## src/rtl/x_200_mod_241_loader.sv

```systemverilog
// Operand sequencer for the 200-bit mod-241 reducer.
// Collects an LSB-first byte stream into the reducer's X input. Samples the
// reducer's combinational residue one cycle after the operand is complete.
// Returns it on a valid/ready result port together with a framing-error flag.

// One operand byte slot. A write takes priority over a clear, so slot 0 can
// take the first beat in the same cycle that every other slot is being zeroed.
module x_200_mod_241_loader_slot #(
  parameter int BYTE_W = 8
) (
  input  logic              clk,
  input  logic              rst_n,
  input  logic              i_wr,
  input  logic              i_clr,
  input  logic [BYTE_W-1:0] i_data,
  output logic [BYTE_W-1:0] o_q
);
  logic [BYTE_W-1:0] r_q;

  // slot storage: load on write, zero on clear, otherwise hold
  always_ff @(posedge clk) begin
    if (!rst_n)     r_q <= '0;
    else if (i_wr)  r_q <= i_data;
    else if (i_clr) r_q <= '0;
  end

  assign o_q = r_q;
endmodule

module x_200_mod_241_loader #(
  parameter int BYTE_W    = 8,
  parameter int NUM_BYTES = 25,
  parameter int R_W       = 8
) (
  input  logic                        clk,
  input  logic                        rst_n,
  input  logic [BYTE_W-1:0]           in_data,
  input  logic                        in_valid,
  input  logic                        in_last,
  output logic                        in_ready,
  output logic [BYTE_W*NUM_BYTES-1:0] x_out,
  input  logic [R_W-1:0]              r_in,
  output logic [R_W-1:0]              res_data,
  output logic                        res_err,
  output logic                        res_valid,
  input  logic                        res_ready
);
  localparam int CNT_W = $clog2(NUM_BYTES);

  typedef enum logic [1:0] {S_LOAD, S_CALC, S_HOLD} state_t;

  state_t            r_state;
  logic [CNT_W-1:0]  r_cnt;
  logic              r_in_ready;
  logic              r_err_pend;
  logic [R_W-1:0]    r_res_data;
  logic              r_res_err;
  logic              r_res_valid;

  logic              w_acc;
  logic              w_first;
  logic              w_full;
  logic              w_done;
  logic [NUM_BYTES-1:0][BYTE_W-1:0] w_slot;

  // in_ready is only ever high in LOAD, so acceptance implies LOAD
  assign w_acc   = in_valid & r_in_ready;
  assign w_first = w_acc & (r_cnt == '0);
  assign w_full  = (r_cnt == CNT_W'(NUM_BYTES-1));
  assign w_done  = w_acc & (in_last | w_full);

  // Byte slots. The first beat of an operand zeroes every other slot, so short
  // operands are zero-extended. The previous operand stays visible on x_out
  // until that first beat.
  for (genvar g = 0; g < NUM_BYTES; g++) begin : g_slot
    logic w_wr;
    logic w_clr;
    assign w_wr = w_acc & (r_cnt == CNT_W'(g));
    if (g == 0) begin : g_lsb
      assign w_clr = 1'b0;
    end else begin : g_upper
      assign w_clr = w_first;
    end
    x_200_mod_241_loader_slot #(.BYTE_W(BYTE_W)) u_slot (
      .clk    (clk),
      .rst_n  (rst_n),
      .i_wr   (w_wr),
      .i_clr  (w_clr),
      .i_data (in_data),
      .o_q    (w_slot[g])
    );
  end

  assign x_out = w_slot;

  // Control FSM: LOAD collects beats, CALC samples the reducer, HOLD waits for
  // the result handshake.
  always_ff @(posedge clk) begin
    if (!rst_n) begin
      r_state     <= S_LOAD;
      r_cnt       <= '0;
      r_in_ready  <= 1'b1;
      r_err_pend  <= 1'b0;
      r_res_data  <= '0;
      r_res_err   <= 1'b0;
      r_res_valid <= 1'b0;
    end else begin
      case (r_state)
        S_LOAD: begin
          if (w_acc) begin
            if (w_done) begin
              // cnt is left in place here and cleared on the handshake, so it
              // never passes NUM_BYTES-1
              r_state    <= S_CALC;
              r_in_ready <= 1'b0;
              r_err_pend <= w_full & ~in_last;
            end else begin
              r_cnt <= r_cnt + CNT_W'(1);
            end
          end
        end
        S_CALC: begin
          // x_out has been stable for a full cycle, so r_in has settled
          r_res_data  <= r_in;
          r_res_err   <= r_err_pend;
          r_res_valid <= 1'b1;
          r_state     <= S_HOLD;
        end
        S_HOLD: begin
          if (res_ready) begin
            r_res_valid <= 1'b0;
            r_cnt       <= '0;
            r_in_ready  <= 1'b1;
            r_state     <= S_LOAD;
          end
        end
        default: begin
          r_state    <= S_LOAD;
          r_in_ready <= 1'b1;
        end
      endcase
    end
  end

  assign in_ready  = r_in_ready;
  assign res_data  = r_res_data;
  assign res_err   = r_res_err;
  assign res_valid = r_res_valid;
endmodule

```

## config.mk

```make
export PLATFORM = ihp-sg13g2
export DESIGN_NAME = x_200_mod_241_loader
export DESIGN_NICKNAME = d
export VERILOG_FILES = /design/src/rtl/x_200_mod_241_loader.sv
export SDC_FILE = /design/constraint.sdc
export NUM_CORES = 1
export LEC_CHECK = 0
export BUFFER_PORTS_ARGS = -buffer_cell sg13g2_buf_4
export CELL_PAD_IN_SITES_DETAIL_PLACEMENT = 0
export CELL_PAD_IN_SITES_GLOBAL_PLACEMENT = 1
export CORE_AREA = 18 18 248 251
export CTS_CLUSTER_SIZE = 5
export DETAILED_ROUTE_END_ITERATION = 8
export DIE_AREA = 0 0 266 269
export PLACE_DENSITY_LB_ADDON = 0.05
export SYNTH_ARGS = -nofsm -noshare
export SYNTH_HDL_FRONTEND = slang
export SYNTH_SLANG_ARGS = --single-unit
```

## constraint.sdc

```tcl
create_clock -name clk -period 1.55 [get_ports clk]
set_input_delay 0.2325 -clock clk [delete_from_list [all_inputs] [get_ports clk]]
set_output_delay 0.2325 -clock clk [all_outputs]
set_load 0.005 [all_outputs]
```

# Word-level counts from Yosys, hierarchy flattened
# Cells that the tools add are included.
# classes
add_sub_neg	1
eq_ne	30
n_mux	40
n_bitwise	31
n_reduce_logical	33
# ops
operator	count
$mux W8	26
$reduce_bool A2 Y1	26
$eq A5 B5 Y1 const B	9
$eq A5 B4 Y1 const B	8
$and A1 B1 Y1	28
$eq A5 B3 Y1 const B	4
$mux W5	3
$eq A5 B2 Y1 const B	2
$pmux W5 S2	1
$ne A2 B2 Y1 const B	4
$reduce_and A4 Y1	2
$mux W2	3
$pmux W2 S3	1
$reduce_and A3 Y1	2
$add A5 B1 Y5 const B	1
$eq A5 B1 Y1 const B	1
$logic_not A5 Y1	1
$mux W1	4
$pmux W1 S3	1
$eq A2 B1 Y1 const B	1
$eq A2 B2 Y1 const B	1
$logic_not A2 Y1	1
$not A1 Y1	2
$pmux W1 S2	1
2 further kinds	2
# word_totals
regBits	219
in_bits	21
output_inout_bits	211
word_cells	167

# Depth between registers and ports, before layout
# Gate-level depths: netlist (run 1).
# logic_depth
ltp_word	6
ltp_mapped	9

# By module
# Synthesis (run 1) repeated with hierarchy kept, for this count alone.
# hier_totals
cells_unflattened	1051
area_unflattened_um2	18789.9
# by_module_without_submodules
module	instances	cells_each	area_each_um2
x_200_mod_241_loader_slot	25	36	669.5
x_200_mod_241_loader	1	151	2052.1

# Worst setup path before layout (run 1)
# OpenSTA, ideal clock, no wires.
# synth_path
path_kind	reg2reg
start	reg r_in_ready, in the netlist in_ready
end	reg g_slot[4].u_slot.r_q[3]
setup_ns	0.126
arrival_time_ns	0.950
required_ns	1.424
slack_ns	0.474
stages_incl_launch_ff	10
synth_period_minus_slack_ns	1.076
cell_sequence	dfrbpq_1 > buf_8 > nand3b_1 > buf_4 > nand3b_1 > buf_2 > buf_8 > buf_2 > nand3_1 > a21oi_1
# synth_via
elab_chain_cells	3
# synth_lines
element	line	text
start, declared	54	logic r_in_ready;
start signal, assigned	102	r_in_ready <= 1'b1;
start signal, assigned	115	r_in_ready <= 1'b0;
start signal, assigned	133	r_in_ready <= 1'b1;
$and A1 B1 Y1 *	67	assign w_acc = in_valid & r_in_ready;
$and A1 B1 Y1, on equally long branches	78, 68	
$mux W8 / $reduce_bool A2 Y1 (equally long branches)	n/a	
end signal, assigned	23	else if (i_wr) r_q <= i_data;
end, declared	18	logic [BYTE_W-1:0] r_q;
# Every way passes the cells marked *; elsewhere a longest branch is shown, timed or not.
# A chain may end at the register's enable or synchronous reset.

# Worst setup path after layout (run 1)
# layout_path
start	reg r_cnt[4]
end	reg g_slot[14].u_slot.r_q[2]
# layout_via
elab_chain_cells	3
# layout_lines
element	line	text
start, declared	53	logic [CNT_W-1:0] r_cnt;
start signal, assigned	118	r_cnt <= r_cnt + CNT_W'(1);
$eq A5 B4 Y1 / $logic_not A5 Y1 (equally long branches)	78, 68	
$and A1 B1 Y1, on equally long branches	78, 68	
$mux W8 / $reduce_bool A2 Y1 (equally long branches)	n/a	
end signal, assigned	23	
end, declared	18	
# Parallel ways exist; a longest one is shown, timed or not.

==> results.sh, run 1 <==
export IMPL_powerDensity_mw_per_mm2=607
export IMPL_synth_seq_cells=219
export IMPL_clkPwrFrac=0.448
export IMPL_period_minus_slack_ns=1.36
export IMPL_cts_tree="done"
export IMPL_cp_arrival_ns=1.54
export IMPL_utilization=0.484
export IMPL_antenna_found_initial=0
export IMPL_yosysSeqAreaShare=0.588
export IMPL_p_comb_frac=0.052
export IMPL_drive_gt1_frac=0.217
export IMPL_drv_fanout=0
export IMPL_cp_common_cell="nand2b_1"
export IMPL_antenna_cells=0
export IMPL_hold_path_class="in2reg"
export IMPL_vdd_drop_max_mv=13.9
export IMPL_postRouteAntennaNets=0
export IMPL_die_w_microns=266
export IMPL_drt_iter0_drc=345
export IMPL_slew_violations=0
export IMPL_portBuffers=231
export IMPL_power_uw=15500
export IMPL_fin_worst_skew_ns=0.00676
export IMPL_nets=1627
export IMPL_rows=61
export IMPL_vias_per_cell=5.53
export IMPL_setup_tns_ns=0
export IMPL_synth_cells=1064
export IMPL_dieArea_sq_mm=0.0716
export IMPL_critPathBufInv=1
export IMPL_place_ws_ns=0.0474
export IMPL_synth_xor_area_share=0
export IMPL_synthToLayoutAreaGrowth_pct=40.2
export IMPL_start_util=0.345
export IMPL_internal_power_uw=12900
export IMPL_taps=0
export IMPL_p_switching_uw=2670
export IMPL_finalSetupViolations=0
export IMPL_clock_sinks=219
export IMPL_worstSetupStartpointType="register"
export IMPL_synthSimpleGateAreaFrac=0.232
export IMPL_metal2Wirelength_mm=25.6
export IMPL_wl_metal4_microns=383
export IMPL_grt_first_pass_wirelength_mm=74.2
export IMPL_cts_max_path_buffers=3
export IMPL_grt_start_max_net_pins=9
export IMPL_max_slew_margin=0.870
export IMPL_p_sw_frac=0.172
export IMPL_num_vias=8899
export IMPL_coreArea_sq_mm=0.0529
export IMPL_cpPeakStageDelay_ns=0.31
export IMPL_hpwlAfterDp_mm=38.2
export IMPL_fin_ws_ns=0.191
export IMPL_crit_chain="nand3b_1 > buf_4 > nand2b_1 > nand2b_1 > nand3_1 > a21oi_1"
export IMPL_synth_compound_area_frac=0.115
export IMPL_crit_family="simple AND/OR/NAND/NOR gates"
export IMPL_fmax_mhz=736
export IMPL_htreeDepth=3
export IMPL_numCtsBuffers=53
export IMPL_path_clk_slew_ns=0.02
export IMPL_track_usage=0.0910
export IMPL_rsz0062_at_grt="false"
export IMPL_cp_max_fo=8
export IMPL_postSynthAreaPerCell_sq_um=17.2
export IMPL_endpoint_kind="register"
export IMPL_seqPwrFrac=0.500
export IMPL_grt_pass1_vias=9599
export IMPL_status="completed"
export IMPL_required_ns=1.73
export IMPL_worst_pin_slew_ns=0.325
export IMPL_wirelength_mm=49.8
export IMPL_leakagePower_uw=1.87
export IMPL_netlist_area_sq_mm=0.0183
export IMPL_grt_ovfl_total=0
export IMPL_crit_type="reg2reg"
export IMPL_gp_congestion=0.521
export IMPL_synth_warnings=1
export IMPL_synthMuxAreaShare=0
export IMPL_hold_buffers=0
export IMPL_hold_viol_final=0
export IMPL_clockRootBuffer="buf_8"
export IMPL_synth_cell_types=32
export IMPL_wl_per_cell_microns=31.0
export IMPL_synth_comb_area_leader="simple AND/OR/NAND/NOR gates"
export IMPL_post_route_drc_count=0
export IMPL_finalCritPeriodShare=0.877
export IMPL_insertion_delay_ns=0.32
export IMPL_critPathSlowestCell="nand2b_1"
export IMPL_wl_metal3_mm=23.9
export IMPL_die_h_microns=269
export IMPL_cap_violations=0
export IMPL_first_pass_iters=4
export IMPL_ios=232
## synthesized netlist by cell type, drive strengths merged
master | instances | area share
buf | 108 | 0.062
nand2b | 23 | 0.012
and3 | 2 | 0.0014
dlygate4sd2 | 1 | 0.00079
nand3 | 188 | 0.093
and2 | 2 | 0.00099
a221oi | 1 | 0.00079
a21oi | 199 | 0.099
or4 | 1 | 0.00079
nand2 | 215 | 0.086
nand4 | 3 | 0.0018
or2 | 6 | 0.0030
nor4 | 3 | 0.0024
nor2b | 7 | 0.0039
a22oi | 16 | 0.0095
o21ai | 12 | 0.0060
inv | 7 | 0.0021
tiehi | 1 | 0.00040
nor2 | 44 | 0.022
dfrbpq | 219 | 0.59
nand3b | 2 | 0.0014
nor3 | 4 | 0.0024
## layout by cell type, fill, tap and decap left out, drive strengths merged, types with 6 or more instances in the layout
master  instances
o21ai          12
a22oi          16
nor2           44
or2             6
tiehi         219
nand2         215
inv             8
nor2b           7
a21oi         199
dfrbpq        219
buf           435
nand2b         23
nand3         188
## worst reg2reg max path: cells and delay by family (launching register included)
kind / cells / stage delay, ns
and+or+nand+nor: 4 / 0.82
buffers and inverters: 1 / 0.11
AOI/OAI and AO/OA: 1 / 0.08
DFF: 1 / 0.22
## metal layers
layer / part of all wire / global-route usage / vias to the layer above
Metal4: 0.0077 / 0.0000592 / 0
Metal3: 0.48 / 0.158 / 56
Metal1: - / - / 4675
Metal5: 0 / 0 / -
Metal2: 0.51 / 0.210 / 4168
## state kept, by name, summed over array words and instances, names as in the netlist
register           flops
g_slot.u_slot.o_q    200
res_data               8
r_cnt                  5
r_state                2
in_ready               1
r_err_pend             1
res_err                1
res_valid              1
## per-stage QoR
stage	cell area, sq um	instances	hold slack, ns
3_3_place_gp	23200	1548	0.289
6_report	25600	1609	0.0875
4_1_cts	25600	1606	0.0557
3_5_place_dp	23200	1548	0.294
2_1_floorplan	19800	1282	0.273
5_1_grt	25600	1609	0.0463
## path summary, 6_finish.rpt
kind | startpoint | endpoint | slack (ns) | cells past startpoint
worst min register to register | g_slot[16].u_slot.o_q[0]$_SDFFE_PN0P_ | g_slot[16].u_slot.o_q[0]$_SDFFE_PN0P_ | 0.30 | 2
worst max-delay path | r_cnt[4]$_SDFFE_PN0P_ | g_slot[14].u_slot.o_q[2]$_SDFFE_PN0P_ | 0.19 | 6
worst min-delay path | rst_n | in_ready$_SDFFE_PN1P_ | 0.09 | 2
worst max register to register | r_cnt[4]$_SDFFE_PN0P_ | g_slot[14].u_slot.o_q[2]$_SDFFE_PN0P_ | 0.19 | 6
## power by group through the flow
stage / registers, uW / clock network [uW] / logic, uW
2_1_floorplan: 7810 / 0 / 522
3_3_place_gp: 7830 / 0 / 808
3_5_place_dp: 7830 / 0 / 805
4_1_cts: 7770 / 7030 / 808
5_1_grt: 7770 / 7280 / 910
6_report: 7770 / 6970 / 809
## cell families (layout without fill, tap and decap cells)
logic type / after synthesis / after routing
and+or+nand+nor: 500 / 500
buffers and inverters: 116 / 443
AOI/OAI and AO/OA: 228 / 228
other: 1 / 219
DFF: 219 / 219
## layout make-up
type,count,area [sq um]
Fill cell,3091,27300
Clock buffer,57,2390
Tie cell,219,1590
Timing Repair Buffer,378,4500
Multi-Input combinational cell,728,6340
Inverter,7,38.1
Clock inverter,1,5.44
Sequential cell,219,10700
## timing repair
item                       4_1_cts  5_1_grt
setup endpoints to repair        0       39
resized for setup                0        2
setup buffers                    0        4
Note: power is estimated with default switching activity, not from simulation.
==> run 2: changes to the inputs <==
Settings changed: ABC_AREA set to 1, CORE_AREA 18 18 248 251 to 18 18 243 246, DIE_AREA 0 0 266 269 to 0 0 261 264, GPL_TIMING_DRIVEN set to 0.
==> run 2 against run 1 <==
  * Register-to-register slack got worse by 0.10 ns
  * Count of clock-buffer cells in the layout did not move
  * Die area fell by 3.7%
  * Critical path depth rose by 6
  * Area after synthesis fell by 4.1%
  * Critical path type unchanged
  * Largest power group unchanged
==> results.sh, run 2 <==
export IMPL_start_util=0.344
export IMPL_die_w_microns=261
export IMPL_wl_metal4_microns=329
export IMPL_post_route_drc_count=0
export IMPL_synth_seq_cells=219
export IMPL_cap_violations=0
export IMPL_vias_per_cell=5.18
export IMPL_hold_path_class="in2reg"
export IMPL_largest_reg_flops=200
export IMPL_crit_type="reg2reg"
export IMPL_status="completed"
export IMPL_grt_start_max_net_pins=9
export IMPL_synth_largest_area_cell="dfrbpq_1"
export IMPL_synthFlopType="dfrbpq_1"
export IMPL_utilization=0.498
export IMPL_worstSetupStartpointType="register"
export IMPL_layout_commonest_cell="nand2_1"
export IMPL_hpwlAfterDp_mm=37.0
export IMPL_antenna_cells=0
export IMPL_leakagePower_uw=1.77
export IMPL_insertion_delay_ns=0.32
export IMPL_endpoint_kind="register"
export IMPL_max_slew_margin=0.868
export IMPL_gp_congestion=0.522
export IMPL_postRouteAntennaNets=0
export IMPL_finalSetupViolations=0
export IMPL_cts_max_path_buffers=3
export IMPL_wl_metal3_mm=22.4
export IMPL_startpoint="r_cnt[0]$_SDFFE_PN0P_"
export IMPL_die_h_microns=264
export IMPL_finalCritPeriodShare=0.944
export IMPL_num_vias=8409
export IMPL_final_cell_mix="nand2_1 (384), buf_4 (232), tiehi (219), dfrbpq_1 (218), a21oi_1 (205)"
export IMPL_yosys_top_cells_count="nand2_1 (384), dfrbpq_1 (219), a21oi_1 (205)"
export IMPL_synthToLayoutAreaGrowth_pct=45.0
export IMPL_wl_per_cell_microns=29.3
export IMPL_cts_tree="done"
export IMPL_worst_pin_slew_ns=0.330
export IMPL_rsz0062_at_grt="true"
export IMPL_synth_cells=1047
export IMPL_metal2Wirelength_mm=24.8
export IMPL_taps=0
export IMPL_powerDensity_mw_per_mm2=614
export IMPL_hold_viol_final=0
export IMPL_rows=60
export IMPL_yosysMostFrequentCell="nand2_1"
export IMPL_slew_violations=0
export IMPL_postSynthAreaPerCell_sq_um=16.7
export IMPL_place_inst=1558
export IMPL_grt_pass1_vias=8921
export IMPL_nets=1641
export IMPL_drt_iter0_drc=388
export IMPL_antenna_found_initial=0
export IMPL_coreArea_sq_mm=0.0509
export IMPL_cp_max_fo=8
export IMPL_drive_gt1_frac=0.224
export IMPL_portBuffers=222
export IMPL_path_clk_slew_ns=0.02
export IMPL_wirelength_mm=47.6
export IMPL_netlist_top_cells_area="dfrbpq_1 (61%), nand2_1 (16%), a21oi_1 (11%)"
export IMPL_grt_first_pass_wirelength_mm=69.5
export IMPL_dieArea_sq_mm=0.0689
export IMPL_hold_buffers=0
export IMPL_synthDominantCellAreaShare=0.613
export IMPL_cp_arrival_ns=1.65
export IMPL_clock_sinks=219
export IMPL_synth_warnings=1
export IMPL_synth_cell_types=24
export IMPL_drv_fanout=0
export IMPL_htreeDepth=3
export IMPL_ios=232
export IMPL_fin_worst_skew_ns=0.00732
export IMPL_netlist_area_sq_mm=0.0175
export IMPL_numCtsBuffers=53
export IMPL_final_cells=1623
export IMPL_period_minus_slack_ns=1.46
export IMPL_fmax_mhz=683
export IMPL_yosysSeqAreaShare=0.613
export IMPL_grt_ovfl_total=0
export IMPL_first_pass_iters=4
export IMPL_r2r_start="r_cnt[0]$_SDFFE_PN0P_"
export IMPL_track_usage=0.0902
export IMPL_required_ns=1.74
export IMPL_clockRootBuffer="buf_8"
export IMPL_hold_start="r_in[1]"
export IMPL_vdd_drop_max_mv=14.0
==> run 2: changes by cell type in the layout (fill, tap and decap cells not counted), moves of 7 or more <==
cell      previous run  this run
nand3_1            188         8
a22oi_1             16         9
nand2b_1            22         1
o21ai_1             12        22
a21oi_1            198       205
nand2_1            210       384
inv_1                8        31
==> run 2: stage by stage <==
stage                     setup TNS, ns  worst slack, ns  total power (uW)  hold slack, ns  area (sq um)
after floorplan                       0            0.422              8270           0.269         19100
after global placement           -0.275          -0.0321              8590           0.288         22300
after detailed placement         -54.50           -0.442              8630           0.292         22800
after CTS                       -0.0239          -0.0166             15600          0.0543         25300
after global routing            -0.0368         -0.00960             16000          0.0462         25400
final                                 0           0.0861             15600          0.0811         25400
==> run 2: cell type report <==
class | instances | area (sq um)
plain buffers | 70 | 591
multi-input cells | 721 | 5980
tie cells | 219 | 1590
clock buffers | 57 | 2390
clock inverters | 1 | 5.44
fillers | 2948 | 25600
inverters | 36 | 207
repair buffers | 300 | 3890
flip-flops and latches | 219 | 10700
==> run 2: cells by family after synthesis <==
logic type	count (synthesis)	synth area share
and+or+nand+nor	484	0.217
AOI/OAI and AO/OA	237	0.124
DFF	219	0.613
buffers and inverters	106	0.0454
other	1	0.000415
==> run 2: report_power, final <==
group | internal [uW] | total, uW | switching [uW]
Sequential | 7770 | 7800 | 31.5
Clock | 4890 | 6960 | 2070
Combinational | 254 | 816 | 562
Total | 12900 | 15600 | 2660
==> run 2: timing repair <==
item                                    CTS  global route
endpoints found under the setup margin  160           168
setup buffers                             1             6
pin swaps                                 3             6
gates resized for setup                   9            13
==> run 2: per-layer routing <==
metal / track usage / share of wire
Metal2: 0.215 / 0.52
Metal3: 0.152 / 0.47
Metal4: 0 / 0.0069
Metal5: 0 / 0
==> run 2: critical path: stages, from the launching register on <==
cell	delay (ns)
dfrbpq_1	0.16
buf_4	0.10
nor2_2	0.08
nand4_1	0.12
buf_2	0.11
buf_4	0.10
nor2_2	0.09
buf_4	0.13
buf_8	0.09
buf_8	0.07
buf_2	0.12
o21ai_1	0.08
a21oi_1	0.07
==> run 2: worst paths after layout <==
| path | endpoint | slack, ns | cells past startpoint |
|---|---|---|---|
| max | g_slot[0].u_slot.o_q[6]$_SDFFE_PN0P_ | 0.09 | 12 |
| min reg2reg | g_slot[20].u_slot.o_q[4]$_SDFFE_PN0P_ | 0.30 | 2 |
| max reg2reg | g_slot[0].u_slot.o_q[6]$_SDFFE_PN0P_ | 0.09 | 12 |
| min | res_data[1]$_SDFFE_PN0P_ | 0.08 | 3 |
